### src/rtl/stream_join.sv
// Joins one B beat with one C beat into a registered {C,B} output beat, 2 cycles after a joint handshake.
// A branch's ready drops while its slot waits for the partner, or while a full pair is stalled behind d_ready.
module stream_join #(
  parameter int DATA_BW = 8,
  parameter int CNT_BW  = 16
) (
  input  logic                 clk,
  input  logic                 rst_n,
  input  logic                 b_valid,
  input  logic [DATA_BW-1:0]   b_data,
  output logic                 b_ready,
  input  logic                 c_valid,
  input  logic [DATA_BW-1:0]   c_data,
  output logic                 c_ready,
  output logic                 d_valid,
  output logic [2*DATA_BW-1:0] d_data,
  input  logic                 d_ready,
  output logic [CNT_BW-1:0]    join_cnt
);

  logic                 b_full_q, b_full_d;
  logic [DATA_BW-1:0]   b_buf_q, b_buf_d;
  logic                 c_full_q, c_full_d;
  logic [DATA_BW-1:0]   c_buf_q, c_buf_d;
  logic                 d_valid_q, d_valid_d;
  logic [2*DATA_BW-1:0] d_data_q, d_data_d;
  logic [CNT_BW-1:0]    join_cnt_q, join_cnt_d;

  logic out_free, join_fire, b_fire, c_fire, d_fire;

  assign out_free  = !d_valid_q || d_ready;
  assign join_fire = b_full_q && c_full_q && out_free;
  // A full slot can refill in the same cycle its contents move to the output.
  assign b_ready   = !b_full_q || join_fire;
  assign c_ready   = !c_full_q || join_fire;
  assign b_fire    = b_valid && b_ready;
  assign c_fire    = c_valid && c_ready;
  assign d_fire    = d_valid_q && d_ready;

  always_comb begin
    b_full_d = b_full_q;
    b_buf_d  = b_buf_q;
    if (b_fire) begin
      b_full_d = 1'b1;
      b_buf_d  = b_data;
    end else if (join_fire) begin
      b_full_d = 1'b0;
    end
  end

  always_comb begin
    c_full_d = c_full_q;
    c_buf_d  = c_buf_q;
    if (c_fire) begin
      c_full_d = 1'b1;
      c_buf_d  = c_data;
    end else if (join_fire) begin
      c_full_d = 1'b0;
    end
  end

  always_comb begin
    d_valid_d  = d_valid_q;
    d_data_d   = d_data_q;
    join_cnt_d = join_cnt_q;
    if (join_fire) begin
      d_valid_d = 1'b1;
      d_data_d  = {c_buf_q, b_buf_q};
    end else if (d_fire) begin
      d_valid_d = 1'b0;
    end
    if (d_fire) begin
      join_cnt_d = join_cnt_q + CNT_BW'(1);
    end
  end

  always_ff @(posedge clk or negedge rst_n) begin
    if (!rst_n) begin
      b_full_q   <= 1'b0;
      b_buf_q    <= '0;
      c_full_q   <= 1'b0;
      c_buf_q    <= '0;
      d_valid_q  <= 1'b0;
      d_data_q   <= '0;
      join_cnt_q <= '0;
    end else begin
      b_full_q   <= b_full_d;
      b_buf_q    <= b_buf_d;
      c_full_q   <= c_full_d;
      c_buf_q    <= c_buf_d;
      d_valid_q  <= d_valid_d;
      d_data_q   <= d_data_d;
      join_cnt_q <= join_cnt_d;
    end
  end

  assign d_valid  = d_valid_q;
  assign d_data   = d_data_q;
  assign join_cnt = join_cnt_q;

endmodule

### config.mk
export PLATFORM = asap7
export DESIGN_NAME = stream_join
export DESIGN_NICKNAME = d
export VERILOG_FILES = /design/src/rtl/stream_join.sv
export SDC_FILE = /design/constraint.sdc
export NUM_CORES = 1
export LEC_CHECK = 0
export BUFFER_PORTS_ARGS = -buffer_cell BUFx2_ASAP7_75t_R
export CAP_MARGIN = 0
export CORE_AREA = 1.2 1.2 13.2 8.7
export CORNER = BC
export CTS_BUF_LIST = BUFx16f_ASAP7_75t_R
export DETAILED_ROUTE_END_ITERATION = 10
export DIE_AREA = 0 0 14.4 9.9
export HOLD_SLACK_MARGIN = 15.0
export PLACE_DENSITY = 0.58
export SYNTH_ARGS = -nofsm -noshare
export SYNTH_HDL_FRONTEND = slang
export SYNTH_SLANG_ARGS = --single-unit
### constraint.sdc
# times in ps, capacitances in fF
create_clock -name clk -period 190 [get_ports clk]
set_input_delay 47.5 -clock clk [delete_from_list [all_inputs] [get_ports clk]]
set_output_delay 47.5 -clock clk [all_outputs]
set_load 0.5 [all_outputs]
### asap7_excerpts/config.mk
# Excerpt of asap7/config.mk
# A value set with ?= is a default, which the design's own settings replace.
export DONT_USE_CELLS          = *x1p*_ASAP7* *xp*_ASAP7*
export DONT_USE_CELLS          += SDF* ICG*
export IO_PLACER_H             ?= M4
export IO_PLACER_V             ?= M5
export PLACE_DENSITY ?= 0.60
export MIN_ROUTING_LAYER       ?= M2
export MIN_CLK_ROUTING_LAYER   ?= M4
export MAX_ROUTING_LAYER       ?= M7
### asap7_excerpts/tech.lef
# Excerpt of asap7/lef/asap7_tech_1x_201209.lef
LAYER M1
  TYPE ROUTING ;
  DIRECTION VERTICAL ;
  PITCH 0.036 ;
  WIDTH 0.018 ;
END M1
LAYER M2
  TYPE ROUTING ;
  DIRECTION HORIZONTAL ;
  WIDTH 0.018 ;
  PITCH 0.045 0.036 ;
END M2
LAYER M3
  TYPE ROUTING ;
  DIRECTION VERTICAL ;
  PITCH 0.036 ;
  WIDTH 0.018 ;
END M3
LAYER M4
  TYPE ROUTING ;
  DIRECTION HORIZONTAL ;
  PITCH 0.048 ;
  WIDTH 0.024 ;
END M4
LAYER M5
  TYPE ROUTING ;
  DIRECTION VERTICAL ;
  PITCH 0.048 ;
  WIDTH 0.024 ;
END M5
LAYER M6
  TYPE ROUTING ;
  DIRECTION HORIZONTAL ;
  PITCH 0.064 ;
  WIDTH 0.032 ;
END M6
LAYER M7
  TYPE ROUTING ;
  DIRECTION VERTICAL ;
  PITCH 0.064 ;
  WIDTH 0.032 ;
  TYPE ROUTING ;
  DIRECTION VERTICAL ;
END M7
# Excerpt of asap7/lef/asap7sc7p5t_28_R_1x_220121a.lef
SITE asap7sc7p5t
  CLASS CORE ;
  SIZE 0.054 BY 0.270 ;
END asap7sc7p5t
### asap7_excerpts/setRC.tcl
# Excerpt of asap7/setRC.tcl
# kohm/um and fF/um, for estimates until the routed wires are extracted.
set_layer_rc -layer M2 -resistance 4.62311E-02 -capacitance 1.84542E-01
set_layer_rc -layer M3 -resistance 3.63251E-02 -capacitance 1.53955E-01
set_layer_rc -layer M4 -resistance 2.03083E-02 -capacitance 1.89434E-01
set_layer_rc -layer M5 -resistance 1.93005E-02 -capacitance 1.71593E-01
set_layer_rc -layer M6 -resistance 1.18619E-02 -capacitance 1.76146E-01
set_layer_rc -layer M7 -resistance 1.25311E-02 -capacitance 1.47030E-01
set_wire_rc -signal -resistance 3.23151E-02 -capacitance 1.73323E-01
set_wire_rc -clock -resistance 5.13971E-02 -capacitance 1.44549E-01
### asap7_excerpts/cells.lib
/* An excerpt, not the whole library; the values are those that the flow read. It holds, for a
   selection of cell families, the type with the most instances after synthesis (run 1). It also
   covers part of the worst setup path after synthesis (run 1). Some of that path's arcs have their
   delay table, with only the index points near the path's slews and loads. All files have the units
   and conditions of the first. Other cells, attributes and tables are omitted. */
/* asap7/lib/NLDM/asap7sc7p5t_AO_RVT_FF_nldm_211120.lib.gz */
library (asap7sc7p5t_AO_RVT_FF_nldm_211120) {
  delay_model : table_lookup;
  capacitive_load_unit (1,ff);
  leakage_power_unit : "1pW";
  time_unit : "1ps";
  voltage_unit : "1V";
  nom_temperature : 0;
  nom_voltage : 0.77;
  operating_conditions (PVT_0P77V_0C) {
    process : 1;
    temperature : 0;
    voltage : 0.77;
  }
  cell (AO21x1_ASAP7_75t_R) {
    area : 0.08748;
    leakage_power () {
      value : 82.0151;
    }
    pin (Y) {
      direction : output;
      function : "(A1 * A2) + (B)";
    }
    pin (A1) {
      direction : input;
      capacitance : 0.620008;
    }
    pin (A2) {
      direction : input;
      capacitance : 0.634173;
    }
    pin (B) {
      direction : input;
      capacitance : 0.634463;
    }
  }
}
/* asap7/lib/NLDM/asap7sc7p5t_INVBUF_RVT_FF_nldm_220122.lib.gz */
library (asap7sc7p5t_INVBUF_RVT_FF_nldm_211120) {
  cell (INVx1_ASAP7_75t_R) {
    area : 0.04374;
    leakage_power () {
      value : 32.6162;
    }
    pin (Y) {
      direction : output;
      function : "!A";
    }
    pin (A) {
      direction : input;
      capacitance : 0.683716;
    }
  }
}
/* asap7/lib/NLDM/asap7sc7p5t_OA_RVT_FF_nldm_211120.lib.gz */
library (asap7sc7p5t_OA_RVT_FF_nldm_211120) {
  cell (OA21x2_ASAP7_75t_R) {
    area : 0.10206;
    leakage_power () {
      value : 118.393;
    }
    pin (Y) {
      direction : output;
      function : "(A1 * B) + (A2 * B)";
    }
    pin (A1) {
      direction : input;
      capacitance : 0.618357;
    }
    pin (A2) {
      direction : input;
      capacitance : 0.64849;
    }
    pin (B) {
      direction : input;
      capacitance : 0.636321;
    }
  }
}
/* asap7/lib/NLDM/asap7sc7p5t_SIMPLE_RVT_FF_nldm_211120.lib.gz */
library (asap7sc7p5t_SIMPLE_RVT_FF_nldm_250407) {
  lu_table_template (delay_template_7x7) {
    variable_1 : input_net_transition;
    variable_2 : total_output_net_capacitance;
  }
  cell (AND3x1_ASAP7_75t_R) {
    area : 0.08748;
    cell_leakage_power : 64.4823;
    leakage_power () {
      value : 64.4823;
    }
    pin (Y) {
      direction : output;
      function : "(A * B * C)";
    }
    pin (A) {
      direction : input;
      capacitance : 0.653322;
    }
    pin (B) {
      direction : input;
      capacitance : 0.612447;
    }
    pin (C) {
      direction : input;
      capacitance : 0.645417;
    }
  }
  cell (OR3x1_ASAP7_75t_R) {
    area : 0.08748;
    pin (Y) {
      direction : output;
      function : "(A) + (B) + (C)";
      timing () {
        related_pin : "A";
        timing_sense : positive_unate;
        timing_type : combinational;
        cell_fall (delay_template_7x7) {
          index_1 ("20, 40");
          index_2 ("0.72, 1.44, 2.88");
          values ( \
            "22.079, 24.6317, 28.8915", \
            "26.5332, 29.1725, 33.542" \
          );
        }
      }
    }
    pin (A) {
      direction : input;
      capacitance : 0.653695;
    }
    pin (B) {
      direction : input;
      capacitance : 0.613187;
    }
    pin (C) {
      direction : input;
      capacitance : 0.646268;
    }
  }
  cell (OR4x1_ASAP7_75t_R) {
    area : 0.10206;
    pin (Y) {
      direction : output;
      function : "(A) + (B) + (C) + (D)";
      timing () {
        related_pin : "D";
        timing_sense : positive_unate;
        timing_type : combinational;
        cell_fall (delay_template_7x7) {
          index_1 ("10, 20, 40");
          index_2 ("0.72, 1.44, 2.88, 5.76");
          values ( \
            "26.2724, 29.148, 33.85, 41.7729", \
            "27.7786, 30.6621, 35.3639, 43.2724", \
            "30.1552, 33.0999, 37.8695, 45.8455" \
          );
        }
      }
    }
    pin (A) {
      direction : input;
      capacitance : 0.65693;
    }
    pin (B) {
      direction : input;
      capacitance : 0.613645;
    }
    pin (C) {
      direction : input;
      capacitance : 0.612334;
    }
    pin (D) {
      direction : input;
      capacitance : 0.630443;
    }
  }
  cell (XNOR2x1_ASAP7_75t_R) {
    area : 0.17496;
    pin (Y) {
      direction : output;
      function : "(A * B) + (!A * !B)";
      timing () {
        related_pin : "B";
        timing_sense : non_unate;
        timing_type : combinational;
        cell_rise (delay_template_7x7) {
          index_1 ("5, 10, 20");
          index_2 ("0.72, 1.44");
          values ( \
            "7.48955, 9.42992", \
            "8.69749, 10.626", \
            "10.4827, 12.7339" \
          );
        }
      }
    }
    pin (A) {
      direction : input;
      capacitance : 1.68122;
    }
    pin (B) {
      direction : input;
      capacitance : 1.69924;
    }
  }
}
/* asap7/lib/NLDM/asap7sc7p5t_SEQ_RVT_FF_nldm_220123.lib */
library (asap7sc7p5t_SEQ_RVT_FF_nldm_220123) {
  lu_table_template (delay_template_7x7) {
    variable_1 : input_net_transition;
    variable_2 : total_output_net_capacitance;
  }
  cell (DFFASRHQNx1_ASAP7_75t_R) {
    area : 0.37908;
    leakage_power () {
      value : 190.671;
    }
    pin (QN) {
      direction : output;
      function : "IQN";
      timing () {
        related_pin : "CLK";
        timing_sense : non_unate;
        timing_type : rising_edge;
        cell_fall (delay_template_7x7) {
          index_1 ("5, 10, 20");
          index_2 ("2.88, 5.76, 11.52");
          values ( \
            "46.7566, 56.3899, 71.9257", \
            "48.2945, 57.9249, 73.4601", \
            "51.0991, 60.73, 76.2625" \
          );
        }
      }
    }
    pin (CLK) {
      direction : input;
      capacitance : 0.503152;
    }
    pin (D) {
      direction : input;
      capacitance : 0.623429;
    }
    pin (RESETN) {
      direction : input;
      capacitance : 0.802909;
    }
    pin (SETN) {
      direction : input;
      capacitance : 1.16446;
    }
    ff (IQN,IQNN) {
      clear : "!SETN";
      clocked_on : "CLK";
      next_state : "!D";
      preset : "!RESETN";
    }
  }
}
The excerpt's cells in the synthesized netlist (run 1)
{ "synth_cell_usage": {"columns": ["cell_type", "count", "total_area_um2"], "rows": [
  ["INVx1", 52, 2.274],
  ["DFFASRHQNx1", 51, 19.333],
  ["AO21x1", 38, 3.324],
  ["OA21x2", 16, 1.633],
  ["AND3x1", 16, 1.400],
  ["OR4x1", 10, 1.021],
  ["XNOR2x1", 8, 1.400],
  ["OR3x1", 6, 0.525],
  ["types not in the excerpt (10)", 30, 3.033],
  ["all cells", 227, 33.942]
]} }

Slew, load and delay along the worst setup path after synthesis (run 1)
Ideal clock, no wire load.
{ "synth_path_start": {"path_type": "flip-flop to flip-flop", "launch_clock_arrival_ps": 0.0} }
{ "synth_arcs": {"columns": ["cell_type", "pins", "edge_in_out", "input_transition_ps", "output_load_fF", "arc_delay_ps", "t_out_ps"], "rows": [
  ["DFFASRHQNx1", "CLK->QN", "rise->fall", 0.0, 3.94, 48.8, 48.8],
  ["OR3x1", "A->Y", "fall->fall", 31.9, 2.52, 30.6, 79.3],
  ["OR4x1", "D->Y", "fall->fall", 17.7, 3.01, 35.4, 114.7],
  ["OR4x1", "D->Y", "fall->fall", 21.6, 1.70, 31.7, 146.4],
  ["XNOR2x1", "B->Y", "fall->rise", 15.4, 0.62, 9.4, 155.8]
]} }
{ "synth_capture": {"t_arrival_ps": 155.8, "t_required_ps": 174.8, "setup_slack_ps": 19.0} }

==> flow_metrics.py, run 1 <==
metrics = {
    "outcome": {
        "status": "completed",
    },
    "detailed_routing": {
        "wirelength_um": 701,
        "drcViolationCount": 0,
        "wl_per_cell_um": 1.753,
        "drt_iter0_markers": 89,
        "route.m4.wl_um": 78,
        "wl_m3_um": 282,
        "wl_m2_um": 317,
        "drtPass1Iterations": 4,
        "dr_total_vias": 2388,
        "antenna_left": 0,
        "viasPerCell": 5.970,
    },
    "finish": {
        "fin_cells": 400,
        "layout_common_cells": "55 x BUFx2, 53 x INVx1, 51 x DFFASRHQNx1, 51 x TIEHIx1, 37 x AO21x1",
        "final_nets": 366,
        "syn_to_final_growth_pct": 30.11,
        "final_layout_size_suffix_gt1_frac": 0.3150,
        "final_common_cell": "BUFx2",
        "n_fill_cell": 481,
        "diodes": 0,
    },
    "global_route": {
        "gr-total-overflow": 0,
        "first_global_vias": 2180,
        "grtUsageTotal": 0.06279,
        "grt_start_max_net_pins": 24,
        "grt_pass1_wl_um": 1134,
    },
    "timing": {
        "maxSlewViolCount": 0,
        "final.setup_skew_ps": 1.967,
        "fmax_mhz": 5485,
        "fin_crit_sh": 0.9596,
        "rsz0062_at_grt": "false",
        "period_needed_ps": 182.3,
        "slew-limit-headroom": 0.7469,
        "finalSetupViolCount": 0,
        "worst_slack_ps": 7.670,
        "worst_slew_pin_slew_ps": 80.99,
        "fin_setup_tns_ps": 0,
        "final_hold_viol_count": 0,
    },
    "placed_design": {
        "dp_slack_ps": 12.65,
        "gp_congestion": 0.5540,
        "dp_cells": 391,
        "hpwl_um": 550.4,
        "numPortBuffers": 55,
    },
    "worst_setup_path": {
        "reg2reg_from": "d_valid",
        "crit_fanout": 4,
        "required_ps": 143,
        "critical_path_arrival_ps": 135,
        "cpMaxStageDelayCell": "DFFASRHQNx1",
        "worst_r2r_endpoint": "join_cnt[12]",
        "critPathLaunchType": "flip-flop",
        "worstRegToRegCells": 5,
        "r2r_slack_ps": 11,
        "setup.worst_path.class": "reg -> out",
        "max_stage_delay_ps": 41,
        "path_cells": "OR2x2, AO21x2, BUFx2",
        "cp-end-kind": "output port",
    },
    "cts": {
        "clock-sinks": 51,
        "path_clk_slew_ps": 9,
        "cts.path.max_buffers": 2,
        "postCtsHoldBufs": 0,
        "cts_root_buffer": "BUFx16f",
        "cts_tree": "done",
        "insertion_delay_ps": 33,
        "htreeDepth": 2,
        "numCtsBuffers": 5,
    },
    "pwr": {
        "power_mw": 1.766,
        "power_density_nw_per_um2": 39990,
        "peakVddDrop_v": 0.009268,
        "power.leakage_nw": 20.45,
    },
    "logic_synthesis": {
        "ys_ff_latch": 51,
        "synth.area.top_cells": "DFFASRHQNx1 57%, AO21x1 9.8%, INVx1 6.7%, OA21x2 4.8%, AND3x1 4.1%",
        "synthDistinctLibCells": 18,
        "synth_top_area_cell": "DFFASRHQNx1",
        "yosysSeqAreaShare": 0.5696,
        "synthCells": 227,
        "synth_warnings": 1,
        "synth_area_um2": 33.94,
        "syn_avg_cell_area_um2": 0.1495,
        "synth_top_area_frac": 0.5696,
    },
    "floorplanning": {
        "core_um2": 87.00,
        "pin_count": 56,
        "fp.dieW_um": 14.40,
        "die_y_um": 9.900,
        "rows": 27,
        "dieArea_um2": 142.6,
        "initial_core_util": 0.3901,
    },
    "flow_run": {
        "cap_violations": 0,
    },
    "min_path": {
        "hp-class": "in -> async",
    },
}
-- through the flow --
step / hold slack, ps / utilization / area, um2
after global routing: 26.34 / 0.5076 / 44.16
after CTS: 26.11 / 0.5066 / 44.08
after detailed placement: 43.03 / 0.4862 / 42.30
final: 25.71 / 0.5076 / 44.16
after global placement: 43.14 / 0.4862 / 42.30
after floorplan: 30.60 / - / 36.13
-- sequential cells by signal (all words and copies together), names as in the netlist --
register  count
b_buf_q       8
b_full_q      1
c_buf_q       8
c_full_q      1
d_data       16
d_valid       1
join_cnt     16
-- synthesized netlist by cell type --
cell and n:
DFFASRHQNx1 51, XNOR2x1 8, OAI21x1 2, AO21x1 38
AND2x2 3, AND3x1 16, XNOR2x2 5, TIEHIx1 1
OR3x1 6, INVx1 52, NAND2x2 2, NOR2x1 2
NAND2x1 1, OR2x2 4, OR4x1 10, BUFx2 6
OA21x2 16, BUFx3 4
-- worst max-delay path: cells and delay by family (launching register included) --
family | cells | cell delay [ps]
DFF | 1 | 41
AOI/OAI and AO/OA | 1 | 23
and+or+nand+nor | 1 | 23
buffers and inverters | 1 | 16
-- per-layer routing --
layer / track usage / part of all wire / vias to the layer above
M1: - / - / 884
M2: 0.1635 / 0.45 / 1321
M3: 0.1024 / 0.40 / 150
M4: 0.02823 / 0.11 / 33
M5: 0.01592 / 0.033 / 0
M6: 0 / 0 / 0
M7: 0 / 0 / -
-- how the worst max path moves through the flow --
stage,end,from,depth (start not counted)
after floorplan,join_cnt[11],join_cnt[6],4
after global placement,join_cnt[12],d_ready,5
after detailed placement,join_cnt[12],d_ready,5
after CTS,c_ready,d_valid,3
after global routing,c_ready,d_valid,3
final,c_ready,d_valid,3
-- power breakdown --
group | internal [mW] | switching (mW) | total (mW)
sequential | 0.606 | 0.0632 | 0.669
combinational | 0.385 | 0.317 | 0.701
clock | 0.244 | 0.151 | 0.396
-- cells by family (layout without fill, tap and decap cells) --
family,count (synthesis),in the layout,synth area share
flip-flops,51,51,0.5696
other,1,51,0.001289
AND/OR/NAND/NOR,44,44,0.1211
AO/OA/AOI/OAI,56,56,0.1529
buffers and inverters,62,131,0.09021
XOR/XNOR,13,13,0.06486
-- layout make-up --
type	count	area [um2]	share of cell area
Tie cell	51	2.231	0.05051
Clock inverter	3	0.1604	0.003632
Timing Repair Buffer	71	5.468	0.1238
Multi-Input combinational cell	113	11.52	0.2608
Clock buffer	5	1.604	0.03632
Tap cell	54	1.575	0.03566
Inverter	52	2.274	0.05150
Sequential cell	51	19.33	0.4378
-- timing repair --
item | 4_1_cts | 5_1_grt
gates resized for setup | 1 | 0
setup buffers | 0 | 1
endpoints found under the setup margin | 1 | 1
(Power assumes the default switching activity.)
==> run 2: changes to the inputs <==
Settings changed: ABC_AREA set to 1, CORE_AREA 1.2 1.2 13.2 8.7 to 1.2 1.2 13.6 8.9, DIE_AREA 0 0 14.4 9.9 to 0 0 14.8 10.1, PLACE_DENSITY 0.58 to 0.57.
==> flow_metrics.py, run 2 <==
metrics = {
    "logic_synthesis": {
        "synth_comb_area_leader": "simple AND/OR/NAND/NOR gates",
        "synthDistinctLibCells": 18,
        "ys_async_sr_fraction": 1.000,
        "synth_top_area_frac": 0.5406,
        "synth-xor-area-share": 0.04933,
        "synth-compound-area-share": 0.1170,
        "synth_most_common_cell": "DFFASRHQNx1",
        "synthCells": 230,
        "synthFlopType": "DFFASRHQNx1",
        "yosysSeqAreaShare": 0.5406,
        "yosys.area_share.simple": 0.2275,
        "ys_ff_latch": 51,
        "synth_area_um2": 35.77,
        "synth_warnings": 1,
        "synthAdderAreaFrac": 0,
        "synth_top_area_cell": "DFFASRHQNx1",
        "synth.area.top_cells": "DFFASRHQNx1 54%, NOR2x1 12%, AOI21x1 5.9%, INVx1 5.0%, XOR2x2 4.9%",
        "syn_avg_cell_area_um2": 0.1555,
        "synth_common_cells": "51 x DFFASRHQNx1, 49 x NOR2x1, 41 x INVx1, 20 x AO21x1, 18 x AOI21x1",
    },
    "pwr": {
        "peakVddDrop_v": 0.009278,
        "power.leakage_nw": 21.83,
        "power_density_nw_per_um2": 37760,
        "power_mw": 1.745,
    },
    "cts": {
        "insertion_delay_ps": 33,
        "cts.path.max_buffers": 2,
        "cts_tree": "done",
        "htreeDepth": 2,
        "postCtsHoldBufs": 0,
        "clock-sinks": 51,
        "cts_root_buffer": "BUFx16f",
        "numCtsBuffers": 5,
        "path_clk_slew_ps": 10,
    },
    "floorplanning": {
        "fp.dieW_um": 14.80,
        "die_y_um": 10.10,
        "pin_count": 56,
        "rows": 27,
        "core_um2": 89.75,
        "dieArea_um2": 149.5,
        "initial_core_util": 0.3985,
    },
    "worst_setup_path": {
        "cpMaxStageDelayCell": "DFFASRHQNx1",
        "crit_fanout": 3,
        "critPathLaunchType": "flip-flop",
        "cp_num_buf_inv": 1,
        "cp-end-kind": "output port",
        "setup.worst_path.class": "reg -> out",
        "path_cells": "NOR2x1, OAI21x1, NAND2x2, BUFx3",
        "cp_top_family": "flip-flops",
        "critical_path_arrival_ps": 144,
        "max_stage_delay_ps": 45,
        "required_ps": 143,
    },
    "finish": {
        "final_common_cell": "BUFx2",
        "final_nets": 371,
        "syn_to_final_growth_pct": 29.23,
        "final_layout_size_suffix_gt1_frac": 0.2821,
        "diodes": 0,
        "layout_common_cells": "53 x BUFx2, 51 x DFFASRHQNx1, 51 x TIEHIx1, 49 x NOR2x1, 41 x INVx1",
        "n_fill_cell": 483,
    },
    "detailed_routing": {
        "viasPerCell": 5.684,
        "wirelength_um": 643,
        "drtPass1Iterations": 3,
        "wl_per_cell_um": 1.588,
        "drt_iter0_markers": 76,
        "drcViolationCount": 0,
        "antenna_left": 0,
        "dr_total_vias": 2302,
    },
    "timing": {
        "worst_slew_pin_slew_ps": 52.46,
        "rsz0062_at_grt": "true",
        "fin_crit_sh": 1.010,
        "finalSetupViolCount": 2,
        "final.setup_skew_ps": 2.496,
        "slew-limit-headroom": 0.8361,
        "fin_setup_tns_ps": -2.268,
        "fmax_mhz": 5213,
        "period_needed_ps": 191.8,
        "worst_slack_ps": -1.824,
        "final_hold_viol_count": 0,
        "maxSlewViolCount": 0,
    },
    "outcome": {
        "violations": "setup timing",
        "status": "finished, violations left",
    },
    "flow_run": {
        "cap_violations": 0,
    },
    "global_route": {
        "first_global_vias": 2075,
        "grt_start_max_net_pins": 34,
        "gr-total-overflow": 0,
        "grtUsageTotal": 0.05696,
        "grt_pass1_wl_um": 1044,
    },
    "placed_design": {
        "gp_congestion": 0.5480,
        "numPortBuffers": 55,
        "hpwl_um": 499.9,
    },
    "min_path": {
        "hp-class": "in -> async",
    },
}
## run 2: path summary, 6_finish.rpt
path | startpoint | endpoint | slack [ps] | cells after the start
setup / recovery | b_full_q | c_ready | -2 | 4
hold / removal | rst_n | join_cnt[5] | 19 | 1
setup reg to reg | join_cnt[1] | join_cnt[12] | 18 | 5
hold reg to reg | c_buf_q[5] | c_buf_q[5] | 41 | 1
max in group asynchronous | rst_n | b_buf_q[5] | 120 | 2
min in group clk | c_data[3] | c_buf_q[3] | 25 | 3
## run 2: where the power goes
group	switching (mW)	internal [mW]
Clock	0.157	0.246
Sequential	0.106	0.612
Combinational	0.313	0.310
## run 2: metal layers
| metal | routed length [um] | GRT usage | vias up |
|---|---|---|---|
| M4 | 68 | 0.03011 | 37 |
| M7 | 0 | 0 | - |
| M3 | 243 | 0.08517 | 110 |
| M1 | - | - | 883 |
| M5 | 35 | 0.02265 | 0 |
| M2 | 295 | 0.1464 | 1272 |
| M6 | 0 | 0 | 0 |
## run 2: through the flow
stage | setup WS (ps) | utilization | hold WS [ps] | cells | area [um2]
6_report | -1.824 | 0.5149 | 18.91 | 405 | 46.22
5_1_grt | -7.601 | 0.5149 | 17.89 | 405 | 46.22
4_1_cts | -3.881 | 0.5140 | 19.06 | 404 | 46.13
3_5_place_dp | 12.29 | 0.4917 | 40.88 | 394 | 44.13
3_3_place_gp | 14.64 | 0.4917 | 40.61 | 394 | 44.13
2_1_floorplan | 16.77 | - | 30.60 | 280 | 37.95
## run 2: what timing repair did
| action | 4_1_cts | 5_1_grt |
|---|---|---|
| setup buffers | 2 | 1 |
| resized for setup | 2 | 0 |
| endpoints found under the setup margin | 2 | 2 |
| pin swaps | 1 | 1 |
## run 2: area by class of cell
type,instances,area (um2),area share
Inverter,41,1.793,0.03880
Timing Repair Buffer,68,5.409,0.1170
Sequential cell,51,19.33,0.4183
Clock inverter,3,0.1895,0.004101
Clock buffer,5,1.604,0.03470
Tap cell,54,1.575,0.03407
Multi-Input combinational cell,132,14.08,0.3047
Tie cell,51,2.231,0.04826
## run 2: kinds of logic (layout without fill, tap and decap cells)
logic type                after synthesis  count (layout)
AOI/OAI and AO/OA                      41              41
xor gates and xnor gates               11              11
buffers and inverters                  46             117
DFF                                    51              51
other                                   1              51
and+or+nand+nor                        80              80
## run 2: worst register-to-register path, stage delays in order (launching register included)
cell         delay (ps)
DFFASRHQNx1          48
NOR2x1               24
NAND3x1              26
NOR2x1               22
NAND2x1              13
XOR2x2               25
==> run 3: changes to the inputs <==
Settings changed: SETUP_SLACK_MARGIN set to 10.0, SLEW_MARGIN set to 0, TNS_END_PERCENT set to 30.
==> flow_metrics.py, run 3 (synthesis gave the netlist of run 2 again) <==
metrics = {
    "detailed_routing": {
        "wl_per_cell_um": 1.587,
        "wirelength_um": 641,
        "antenna_left": 0,
        "drtPass1Iterations": 3,
        "route.m4.wl_um": 66,
        "dr_total_vias": 2277,
        "drcViolationCount": 0,
        "viasPerCell": 5.636,
        "drt_iter0_markers": 76,
        "wl_m2_um": 297,
        "wl_m3_um": 242,
    },
    "worst_setup_path": {
        "cp-end-kind": "output port",
        "r2r_slack_ps": 19,
        "critical_path_arrival_ps": 145,
        "max_stage_delay_ps": 45,
        "cpMaxStageDelayCell": "DFFASRHQNx1",
        "critPathLaunchType": "flip-flop",
        "worst_r2r_endpoint": "d_data[10]",
        "crit_fanout": 3,
        "cp_top_family": "flip-flops",
        "setup.worst_path.class": "reg -> out",
        "worstRegToRegCells": 6,
        "required_ps": 143,
        "cp_num_buf_inv": 1,
        "path_cells": "NOR2x1, OAI21x1, NAND2x2, BUFx3",
        "reg2reg_from": "b_full_q",
    },
    "floorplanning": {
        "rows": 27,
        "dieArea_um2": 149.5,
        "initial_core_util": 0.3985,
        "core_um2": 89.75,
        "pin_count": 56,
        "fp.dieW_um": 14.80,
        "die_y_um": 10.10,
    },
    "placed_design": {
        "placed_area_um2": 44.13,
        "hpwl_um": 499.9,
        "numPortBuffers": 55,
        "gp_congestion": 0.5480,
    },
    "cts": {
        "cts_root_buffer": "BUFx16f",
        "insertion_delay_ps": 33,
        "cts_tree": "done",
        "path_clk_slew_ps": 10,
        "cts.path.max_buffers": 2,
        "clock-sinks": 51,
        "numCtsBuffers": 5,
        "htreeDepth": 2,
        "postCtsHoldBufs": 0,
    },
    "timing": {
        "fin_setup_tns_ps": -4.943,
        "fmax_mhz": 5193,
        "fin_crit_sh": 1.013,
        "slew-limit-headroom": 0.8359,
        "period_needed_ps": 192.6,
        "rsz0062_at_grt": "true",
        "worst_slew_pin_slew_ps": 52.52,
        "maxSlewViolCount": 0,
        "final_hold_viol_count": 0,
        "final.setup_skew_ps": 2.388,
        "worst_slack_ps": -2.561,
        "finalSetupViolCount": 2,
    },
    "outcome": {
        "violations": "setup timing",
        "status": "finished, violations left",
    },
    "finish": {
        "diodes": 0,
        "syn_to_final_growth_pct": 29.15,
        "final_common_cell": "BUFx2",
        "final_nets": 370,
        "layout_common_cells": "53 x BUFx2, 51 x DFFASRHQNx1, 51 x TIEHIx1, 48 x NOR2x1, 41 x INVx1",
        "n_fill_cell": 480,
        "design_area_um2": 46.19,
        "final_layout_size_suffix_gt1_frac": 0.2829,
    },
    "pwr": {
        "power_density_nw_per_um2": 37810,
        "power_mw": 1.747,
        "power.share.sequential": 0.413,
        "clkPwrFrac": 0.231,
        "peakVddDrop_v": 0.009392,
        "combPwrFrac": 0.356,
        "cellInternalPower_mw": 1.167,
        "switching_share": 0.3319,
        "power.leakage_nw": 21.81,
        "power.switching_mw": 0.5797,
    },
    "global_route": {
        "gr-total-overflow": 0,
        "grt_pass1_wl_um": 1042,
        "first_global_vias": 2063,
        "grtUsageTotal": 0.05686,
        "grt_start_max_net_pins": 34,
    },
    "min_path": {
        "hp-class": "in -> async",
    },
    "flow_run": {
        "cap_violations": 0,
    },
}
[run 3: cell count changes in the layout (fill, tap and decap cells not counted)]
cell    delta
BUFx3      -1
NOR2x2     +1
NOR2x1     -1
[run 3: worst max path at each step]
stage                        end      from  depth (start not counted)  slack [ps]
global placement    join_cnt[11]   d_ready                          7          15
floorplan             b_buf_q[5]   d_valid                          6          17
detailed placement  join_cnt[11]   d_ready                          7          12
global route             c_ready  b_full_q                          4          -8
finish                   b_ready  b_full_q                          4          -3
CTS                      c_ready  b_full_q                          4          -4
[run 3: per-stage QoR]
step	hold slack [ps]	setup slack [ps]	util	cells
final	19.03	-2.561	0.5146	404
after global routing	17.89	-8.093	0.5146	404
after CTS	19.06	-4.429	0.5130	403
after detailed placement	40.88	12.29	0.4917	394
after global placement	40.61	14.64	0.4917	394
after floorplan	30.60	16.77	-	280
[run 3: cell type report]
cell class | instances | area [um2] | share of cell area
multi-input combinational | 132 | 14.14 | 0.3062
clock inverter | 3 | 0.1895 | 0.004104
tie | 51 | 2.231 | 0.04830
tap | 54 | 1.575 | 0.03409
inverter | 41 | 1.793 | 0.03883
timing repair buffer | 67 | 5.322 | 0.1152
sequential | 51 | 19.33 | 0.4186
clock buffer | 5 | 1.604 | 0.03472
[run 3: what timing repair did]
item                       4_1_cts  5_1_grt
pin swaps                        0        1
setup buffers                    1        1
setup endpoints to repair        2        3
gates resized for setup          2        1
[run 3: power groups by stage]
stage                     combinational [mW]  clock (mW)  sequential, mW
after global placement                 0.614           0           0.727
final                                  0.621       0.404           0.722
after CTS                              0.624       0.409           0.721
after floorplan                        0.415           0           0.719
after global routing                   0.664       0.422           0.732
after detailed placement               0.617           0           0.728
[run 3: metal layers]
metal  global-route usage  share of wire  vias up
M4                0.03011           0.10       37
M3                0.08475           0.38      106
M2                 0.1464           0.46     1253
M6                      0              0        0
M1                      -              -      881
M7                      0              0        -
M5                0.02265          0.055        0
